## config.mk

```make
export PLATFORM = ihp-sg13g2
export DESIGN_NAME = brick_render
export DESIGN_NICKNAME = d
export VERILOG_FILES = /design/src/rtl/brick_render_pkg.sv /design/src/rtl/brick_palette.sv /design/src/rtl/brick_render.sv
export SDC_FILE = /design/constraint.sdc
export NUM_CORES = 2
export LEC_CHECK = 0
export ABC_CLOCK_PERIOD_IN_PS = 5900
export BUFFER_PORTS_ARGS = -buffer_cell sg13g2_buf_1
export CORE_MARGIN = 20
export CORE_UTILIZATION = 40
export CTS_CLUSTER_DIAMETER = 30
export DETAILED_ROUTE_END_ITERATION = 8
export PLACE_DENSITY = 0.65
export RECOVER_POWER = 100
export SLEW_MARGIN = 20
export SYNTH_ARGS = -nofsm -noshare
export SYNTH_HDL_FRONTEND = slang
export SYNTH_SLANG_ARGS = --single-unit
```

## constraint.sdc

```tcl
create_clock -name clk -period 5.9 [get_ports clk]
set_input_delay 0.59 -clock clk [delete_from_list [all_inputs] [get_ports clk]]
set_output_delay 0.59 -clock clk [all_outputs]
set_load 0.1 [all_outputs]
```

## src/rtl/brick_render_pkg.sv

```systemverilog
// Shared game constants: screen, ball, brick grid and paddle geometry, plus the colour palette.
// Imported by the renderer and by ball_control so both agree on the playfield.
package brick_render_pkg;

    localparam int unsigned GAME_H       = 640;
    localparam int unsigned GAME_V       = 480;
    localparam int unsigned GAME_BALL_W  = 16;
    localparam int unsigned GAME_BALL_H  = 10;
    localparam int unsigned GAME_BRICK_W = 32;
    localparam int unsigned GAME_BRICK_H = 20;
    localparam int unsigned GAME_BOARD_Y = 467;
    localparam int unsigned GAME_BOARD_W = 96;
    localparam int unsigned GAME_BOARD_H = 10;

    localparam int unsigned GRID_COLS = 20;
    localparam int unsigned GRID_ROWS = 24;
    localparam int unsigned CELL_BITS = 3;
    localparam int unsigned ROW_BITS  = GRID_COLS * CELL_BITS;
    localparam int unsigned MAP_BITS  = ROW_BITS * GRID_ROWS;

    typedef logic [11:0]          rgb444_t;
    typedef logic [CELL_BITS-1:0] cell_code_t;

    localparam rgb444_t COLOR_BG    = 12'h000;
    localparam rgb444_t COLOR_BALL  = 12'hFFF;
    localparam rgb444_t COLOR_BOARD = 12'h0AF;

    localparam rgb444_t PAL_1 = 12'hF00;
    localparam rgb444_t PAL_2 = 12'hF80;
    localparam rgb444_t PAL_3 = 12'hFF0;
    localparam rgb444_t PAL_4 = 12'h0F0;
    localparam rgb444_t PAL_5 = 12'h0FF;
    localparam rgb444_t PAL_6 = 12'h00F;
    localparam rgb444_t PAL_7 = 12'hF0F;

endpackage

```

## src/rtl/brick_palette.sv

```systemverilog
// Combinational brick colour lookup: 3-bit cell code to RGB444.
// Code 0 (empty cell) maps to background.
module brick_palette
    import brick_render_pkg::*;
(
    input  cell_code_t code,
    output rgb444_t    color
);

    always_comb begin
        color = COLOR_BG;
        case (code)
            3'd1:    color = PAL_1;
            3'd2:    color = PAL_2;
            3'd3:    color = PAL_3;
            3'd4:    color = PAL_4;
            3'd5:    color = PAL_5;
            3'd6:    color = PAL_6;
            3'd7:    color = PAL_7;
            default: color = COLOR_BG;
        endcase
    end

endmodule

```

## src/rtl/brick_render.sv

```systemverilog
// Two-stage pixel renderer for the brick game: ball, paddle, brick grid over black.
// Game objects are sampled into snapshot registers on frame_start so a frame never tears.
module brick_render
    import brick_render_pkg::*;
#(
    parameter int unsigned H       = GAME_H,
    parameter int unsigned V       = GAME_V,
    parameter int unsigned BALL_W  = GAME_BALL_W,
    parameter int unsigned BALL_H  = GAME_BALL_H,
    parameter int unsigned BRICK_W = GAME_BRICK_W,
    parameter int unsigned BRICK_H = GAME_BRICK_H,
    parameter int unsigned BOARD_Y = GAME_BOARD_Y,
    parameter int unsigned BOARD_W = GAME_BOARD_W,
    parameter int unsigned BOARD_H = GAME_BOARD_H
) (
    input  logic                clk,
    input  logic                rst_n,
    input  logic [9:0]          h_cnt,
    input  logic [9:0]          v_cnt,
    input  logic                valid,
    input  logic                frame_start,
    input  logic [MAP_BITS-1:0] bricks,
    input  logic [9:0]          ball_x,
    input  logic [9:0]          ball_y,
    input  logic [9:0]          board_x,
    output logic [11:0]         pixel,
    output logic                pixel_valid,
    output logic [7:0]          frame_cnt
);

    localparam int unsigned COL_W = $clog2(GRID_COLS);
    localparam int unsigned ROW_W = $clog2(GRID_ROWS);
    localparam int unsigned LX_W  = $clog2(BRICK_W);
    localparam int unsigned LY_W  = $clog2(BRICK_H);

    logic [MAP_BITS-1:0] snap_bricks;
    logic [9:0]          snap_ball_x;
    logic [9:0]          snap_ball_y;
    logic [9:0]          snap_board_x;

    always_ff @(posedge clk) begin
        if (!rst_n) begin
            snap_bricks  <= '0;
            snap_ball_x  <= '0;
            snap_ball_y  <= '0;
            snap_board_x <= '0;
            frame_cnt    <= '0;
        end else if (frame_start) begin
            snap_bricks  <= bricks;
            snap_ball_x  <= ball_x;
            snap_ball_y  <= ball_y;
            snap_board_x <= board_x;
            frame_cnt    <= frame_cnt + 8'd1;
        end
    end

    // Stage 1: geometry. All compares are 11 bits wide so position+size never wraps.
    logic [10:0]         h11;
    logic [10:0]         v11;
    logic                in_range_c;
    logic                ball_hit_c;
    logic                board_hit_c;
    logic [COL_W-1:0]    col_c;
    logic [ROW_W-1:0]    row_c;
    logic [LX_W-1:0]     lx_c;
    logic [LY_W-1:0]     ly_c;
    logic [ROW_BITS-1:0] row_bits_c;

    assign h11 = {1'b0, h_cnt};
    assign v11 = {1'b0, v_cnt};

    assign in_range_c  = valid && (h11 < 11'(H)) && (v11 < 11'(V));
    assign ball_hit_c  = ({1'b0, snap_ball_x} <= h11) && (h11 < {1'b0, snap_ball_x} + 11'(BALL_W)) &&
                         ({1'b0, snap_ball_y} <= v11) && (v11 < {1'b0, snap_ball_y} + 11'(BALL_H));
    assign board_hit_c = ({1'b0, snap_board_x} <= h11) && (h11 < {1'b0, snap_board_x} + 11'(BOARD_W)) &&
                         (11'(BOARD_Y) <= v11) && (v11 < 11'(BOARD_Y) + 11'(BOARD_H));

    assign col_c = COL_W'(h_cnt / 10'(BRICK_W));
    assign row_c = ROW_W'(v_cnt / 10'(BRICK_H));
    assign lx_c  = LX_W'(h_cnt % 10'(BRICK_W));
    assign ly_c  = LY_W'(v_cnt % 10'(BRICK_H));

    // The row is pulled out of the snapshot here, in the same cycle as the hit flags,
    // so a pixel coinciding with frame_start still sees the old map. The explicit
    // row compare keeps off-screen coordinates from indexing past the map.
    always_comb begin
        row_bits_c = '0;
        if (in_range_c) begin
            for (int r = 0; r < int'(GRID_ROWS); r++) begin
                if (row_c == ROW_W'(r)) begin
                    row_bits_c = snap_bricks[r*ROW_BITS +: ROW_BITS];
                end
            end
        end
    end

    logic                s1_valid;
    logic                s1_in_range;
    logic                s1_ball;
    logic                s1_board;
    logic [COL_W-1:0]    s1_col;
    logic [LX_W-1:0]     s1_lx;
    logic [LY_W-1:0]     s1_ly;
    logic [ROW_BITS-1:0] s1_row_bits;

    always_ff @(posedge clk) begin
        if (!rst_n) begin
            s1_valid    <= 1'b0;
            s1_in_range <= 1'b0;
            s1_ball     <= 1'b0;
            s1_board    <= 1'b0;
            s1_col      <= '0;
            s1_lx       <= '0;
            s1_ly       <= '0;
            s1_row_bits <= '0;
        end else begin
            s1_valid    <= valid;
            s1_in_range <= in_range_c;
            s1_ball     <= ball_hit_c;
            s1_board    <= board_hit_c;
            s1_col      <= col_c;
            s1_lx       <= lx_c;
            s1_ly       <= ly_c;
            s1_row_bits <= row_bits_c;
        end
    end

    // Stage 2: cell code lookup and priority colour select.
    cell_code_t code_c;
    rgb444_t    brick_color;
    rgb444_t    color_c;

    always_comb begin
        code_c = '0;
        for (int c = 0; c < int'(GRID_COLS); c++) begin
            if (s1_col == COL_W'(c)) begin
                code_c = s1_row_bits[c*CELL_BITS +: CELL_BITS];
            end
        end
    end

    brick_palette u_palette (
        .code  (code_c),
        .color (brick_color)
    );

    always_comb begin
        color_c = COLOR_BG;
        if (!s1_in_range) begin
            color_c = COLOR_BG;
        end else if (s1_ball) begin
            color_c = COLOR_BALL;
        end else if (s1_board) begin
            color_c = COLOR_BOARD;
        end else if ((code_c != '0) && (s1_lx != '0) && (s1_ly != '0)) begin
            color_c = brick_color;
        end
    end

    always_ff @(posedge clk) begin
        if (!rst_n) begin
            pixel       <= COLOR_BG;
            pixel_valid <= 1'b0;
        end else begin
            pixel       <= color_c;
            pixel_valid <= s1_valid;
        end
    end

endmodule

```

### After elaboration in Yosys (flattened, before gate mapping)

Cells that the tools add are included.

| storage, ports and cells | value |
|---|---|
| register bits after elaboration | 1570 |
| input bits | 1494 |
| logic and storage cells | 145 |
| output and inout port bits | 21 |

| cells by class | value |
|---|---|
| divide/modulo/power cells | 2 |
| reduce and logical (&&, ||, !) cells | 17 |
| $lt $le $gt $ge | 10 |
| multiplexer cells | 48 |
| add/subtract/negate cells | 4 |
| eq/ne operators | 49 |

Operators by type and width:

| operator | number |
|---|---|
| $mux W60 | 24 |
| $pmux W12 S7 | 1 |
| $eq A5 B4 Y1 const B | 16 |
| $eq A5 B5 Y1 const B | 12 |
| $mux W3 | 20 |
| $eq A5 B3 Y1 const B | 8 |
| $mux W12 | 3 |
| $lt A10 B11 Y1 | 3 |
| $le A10 B10 Y1 | 3 |
| $eq A5 B2 Y1 const B | 4 |
| $lt A10 B9 Y1 const B | 2 |
| $eq A3 B3 Y1 const B | 4 |
| $add A10 B4 Y11 const B | 1 |
| $add A10 B5 Y11 const B | 1 |
| $add A10 B7 Y11 const B | 1 |
| $div A10 B5 Y10 const B | 1 |
| $eq A5 B1 Y1 const B | 2 |
| $le A9 B10 Y1 const A | 1 |
| $logic_and A1 B1 Y1 | 10 |
| $logic_not A5 Y1 | 2 |
| $lt A10 B10 Y1 const B | 1 |
| $mod A10 B5 Y10 const B | 1 |
| $reduce_bool A5 Y1 | 2 |
| $add A8 B1 Y8 const B | 1 |
| 4 further kinds | 6 |

### Logic depth before layout (Yosys ltp)

| logic depth | value |
|---|---|
| depth after elaboration | 27 |
| gate-level depth with buffers | 16 |
| mapped depth without buffers | 9 |

### Modules after synthesis

A second synthesis with hierarchy kept.

| unflattened totals | value |
|---|---|
| cells, all modules | 7477 |
| area total of the unflattened synthesis | 145902.3 um^2 |

Modules (own cells, without submodules):

| module | area each (um^2) | instances | seq. area each (um^2) | cells an instance |
|---|---|---|---|---|
| brick_render | 145762.5 | 1 | 76912.4 | 7462 |
| brick_palette | 139.7 | 1 | 0.0 | 15 |

### Worst setup path after synthesis

No wires, ideal clock.

| timing path | value |
|---|---|
| kind | input -> register |
| start point | in v_cnt[4] |
| end point | reg s1_row_bits[35] |
| required time | 5.773 ns |
| setup time | 0.127 ns |
| stages | 16 |
| data arrival time | 2.171 ns |
| buffers on the path | 7 |
| path slack | 3.602 ns |
| path through | buf_8 nor2b_1 buf_2 mux2_2 and3_2 buf_4 or4_1 buf_4 a221oi_1 buf_2 a21o_1 buf_8 nor2_1 buf_4 a221oi_1 a21oi_1 |

| between the ends | value |
|---|---|
| word-level cells in the longest chain between the ends | 26 |
| elaborated cells on any way between the ends | 52 |
| those cells by class | div: 1; order compare: 1; eq/ne: 23; mux: 24; reduce/logical: 3 |

RTL lines:

| what | RTL line | RTL |
|---|---|---|
| start: declaration | brick_render.sv:19 | `input logic [9:0] v_cnt,` |
| $div A10 B5 Y10 | brick_render.sv:79 | `assign row_c = ROW_W'(v_cnt / 10'(BRICK_H));` |
| $logic_not A5 Y1 | brick_render.sv:90 | `if (row_c == ROW_W'(r)) begin` |
| $mux W60 (24 in series) | brick_render.sv:90 |  |
| end signal: assignment | brick_render.sv:124 | `s1_row_bits <= row_bits_c;` |
| end: declaration | brick_render.sv:104 | `logic [ROW_BITS-1:0] s1_row_bits;` |

Parallel ways exist; a longest one is shown, timed or not.
A chain may end at the register's enable or synchronous reset.

### Worst setup path in the final report

| timing path | value |
|---|---|
| start point | in v_cnt[5] |
| end point | reg s1_row_bits[8] |

Same word-level chain as after synthesis.

==> run_results.csv <==
group,metric,value,unit
global_routing,gr_overflow_total,0,
timing,finalSetupViolations,0,
worst_setup_path,timing.critical_path.mode_cell,"sg13g2_buf_1",
global_routing,globalRouteTotalUtil,15.5,%
die,die-area,0.405,sq mm
detailed_routing,vias_per_cell,6.03,
timing,final_min_period_over_clock_period,59.8,%
clocking,cts_root_buffer,"sg13g2_buf_16",
timing,max_freq,0.283,GHz
detailed_routing,detail_route.drc_violations,0,
power_and_ir_drop,totalPowerFinal,0.0405,W
die,num_rows,157,
power_and_ir_drop,vdd.ir_drop.worst,10900,uV
logic_synthesis,synth-warning-count,1,
cells_and_area,finish.net_count,12702,
worst_setup_path,crit_type,"input pin to register",
timing,finalCriticalPeriod,3.53,ns
worst_setup_path,crit_path_cell_trace,"buf_1 > buf_1 > buf_1 > nor3_1 > nor3_1 > buf_1 > buf_1 > buf_1 > buf_1 > buf_1 > a22oi_1 > o21ai_1 > a221oi_1 > a21oi_1 > nor4_1 > nor2_1",
clocking,hold_buffers,0,
clocking,htreeDepth,7,
logic_synthesis,synthDominantCellAreaShare,53.9,%
worst_setup_path,worstPathArrival,3.88,ns
die,core_area,0.354,sq mm
place,dp_hpwl,426,mm
timing,rsz0062_at_grt,"no",
outcome,violations_in_the_final_reports,"fanout limit",
logic_synthesis,synth.yosys.seq_area_share,53.9,%
detailed_routing,first_pass_iters,5,
logic_synthesis,largest_cells_by_area_after_synthesis,"sg13g2_dfrbpq_1 54%, sg13g2_mux2_1 18%, sg13g2_and2_1 9.7%, sg13g2_a22oi_1 3.1%, sg13g2_nand2_1 2.6%",
die,num_io_pins,1515,
timing,timing.clock.skew,0.0186,ns
run,max-cap-violations,0,
die,num_tapcells,0,
detailed_routing,post_drt_wl_per_cell,43.9,microns
outcome,outcome,"finished, violations left",
clocking,cts_tree,"built",
timing,totalNegativeSetupSlack,0,ns
worst_hold_path,worstHoldPathType,"register to register",
clocking,numCtsBuffers,625,
power_and_ir_drop,power.density_cell_area,205,mW/mm^2
timing,timing_max_transition_violations_final,0,
detailed_routing,drt_iter0_markers,6146,
clocking,ctsResizeCount,0,
detailed_routing,drtAntennaViolNets,0,
timing,timing_worst_slew_pin_value,0.938,ns
die,die_width,636,microns
cells_and_area,post_route_cells_drive_above_1_share,7.27,%
worst_setup_path,worstSetupEndpointType,"register",
worst_setup_path,crit_path_max_incr_delay,0.71,ns
worst_setup_path,worst_path_required,6.25,ns
logic_synthesis,post-synth-top-count-cell,"sg13g2_dfrbpq_1",
timing,hold_viol_final,0,
logic_synthesis,synth-main-ff-cell,"sg13g2_dfrbpq_1",
global_routing,antenna_found_initial,99,
logic_synthesis,syn_area,0.142,sq mm
die,initial_core_util,40.2,%
cells_and_area,areaGrowthSynthToFinish,39.0,%
die,die_y,636,microns
clocking,post-cts-setup-buffers,0,
global_routing,pin_count_of_the_biggest_net_entering_global_routing,17,
place,gpl.final_weighted_congestion,0.666,
global_routing,first_global_vias,70231,
logic_synthesis,cell_taking_the_most_area_after_synthesis,"sg13g2_dfrbpq_1",
worst_setup_path,critical_path.n_buffers_inverters,8,
detailed_routing,dr_total_vias,69701,
worst_setup_path,worst_path_slowest_cell,"sg13g2_nor3_1",
logic_synthesis,postSynthRegisterBits,1563,
timing,relSlewSlack,62.6,%
global_routing,grt_first_pass_wirelength,677,mm
clocking,max-clock-path-buffers,4,
clocking,cts.reportedPaths.clkPinSlew,0.02,ns
worst_setup_path,critical-path-top-delay-family,"buffers and inverters",
timing,drv_fanout,2,
logic_synthesis,count_of_different_cell_masters_after_synthesis,39,
worst_setup_path,worst_setup_path_start_kind,"input pin",
detailed_routing,routed_wirelength,508,mm
clocking,worst_skew_late_latency,0.49,ns
logic_synthesis,post_synth_most_frequent_cells,"1563 x sg13g2_dfrbpq_1, 1524 x sg13g2_and2_1, 1387 x sg13g2_mux2_1, 518 x sg13g2_nand2_1, 462 x sg13g2_buf_1",
place,numPortBuffers,1514,
logic_synthesis,synthCells,7346,
power_and_ir_drop,cellLeakagePower,11400,nW
logic_synthesis,syn-mean-instance-area,19.4,sq um
clocking,cts_sinks,1563,
worst_setup_path,worst-path-max-fanout,8,
==> final cells by class <==
class | count | area, sq um
fill | 18286 | 156000
sequential | 1563 | 76600
multi-input combinational | 4958 | 59000
clock buffer | 709 | 31000
timing repair buffer | 2338 | 17000
tie | 1563 | 11300
clock inverter | 246 | 1600
inverter | 159 | 875
antenna | 27 | 147
==> cells by family after synthesis <==
logic type	Yosys count	share of synthesized area [%]
flops	1563	53.9
other cells	1	0.00511
mux	1390	17.8
buf+inv	824	4.59
simple gates	2479	15.3
xor+xnor	20	0.204
compound gates	1069	8.24
==> flip-flops by register name, summed over array words and instances (netlist names), 5 cells and up <==
signal,count
pixel,5
frame_cnt,8
s1_col,5
snap_board_x,10
s1_ly,5
snap_bricks,1440
snap_ball_y,10
s1_row_bits,60
snap_ball_x,10
s1_lx,5
==> routing by layer <==
layer / GRT usage [%] / wire length (microns) / vias to the layer above
Metal4: 1.61 / 34600 / 219
Metal1: - / - / 33409
Metal5: 0.391 / 3810 / -
Metal3: 26.1 / 235000 / 3263
Metal2: 34.9 / 234000 / 32810
==> metrics by stage <==
step | std cells | area [sq um] | hold WS (ns) | utilization, % | worst slack [ns]
finish | 11563 | 198000 | 0.256 | 55.9 | 2.37
global placement | 10581 | 165000 | 0.253 | 46.6 | 1.94
CTS | 11536 | 198000 | 0.159 | 55.9 | 2.52
floorplan | 8908 | 153000 | 0.249 | - | 3.60
detailed placement | 10581 | 165000 | 0.251 | 46.6 | 1.89
global route | 11559 | 198000 | 0.185 | 55.9 | 2.18
==> worst paths after layout <==
check        cells past startpoint                         to  slack [ns]                  from
max                             16  s1_row_bits[8]$_SDFF_PN0_        2.37              v_cnt[5]
min                              1     pixel_valid$_SDFF_PN0_        0.26   s1_valid$_SDFF_PN0_
max reg2reg                     11        pixel[6]$_SDFF_PN0_        3.40  s1_col[3]$_SDFF_PN0_
min reg2reg                      1     pixel_valid$_SDFF_PN0_        0.26   s1_valid$_SDFF_PN0_
==> worst reg2reg max path: cells and delay by family (launching register included) <==
kind / cells / stage delay (ns)
buf+inv: 2 / 0.48
flops: 1 / 0.33
simple gates: 2 / 0.63
compound gates: 5 / 0.51
xor+xnor: 1 / 0.22
mux: 1 / 0.20
==> where the power goes <==
group | switching [W] | total, W | internal (W)
registers | 0.000276 | 0.0153 | 0.0150
logic | 0.00143 | 0.00247 | 0.00104
clock network | 0.00574 | 0.0227 | 0.0169
total | 0.00745 | 0.0405 | 0.0330
==> placed cells by master, fill, tap and decap left out, drive strengths merged <==
master / netlist / layout
nand2b: 39 / 39
nor2b: 43 / 43
buf: 665 / 3047
mux4: 2 / 2
and3: 9 / 9
and4: 8 / 8
a21o: 39 / 39
nor3: 21 / 21
inv: 159 / 405
tiehi: 1 / 1563
nor2: 89 / 89
antennanp: 0 / 27
and2: 1524 / 1524
a22oi: 400 / 400
o21ai: 265 / 265
a221oi: 212 / 212
or3: 3 / 3
xnor2: 13 / 13
nand3b: 5 / 5
nand2: 518 / 518
mux2: 1388 / 1388
nand3: 84 / 84
or2: 18 / 18
a21oi: 153 / 153
dfrbpq: 1563 / 1563
xor2: 7 / 7
nand4: 94 / 94
or4: 1 / 1
nor4: 23 / 23
No activity file was read; power rests on OpenSTA's default activity.
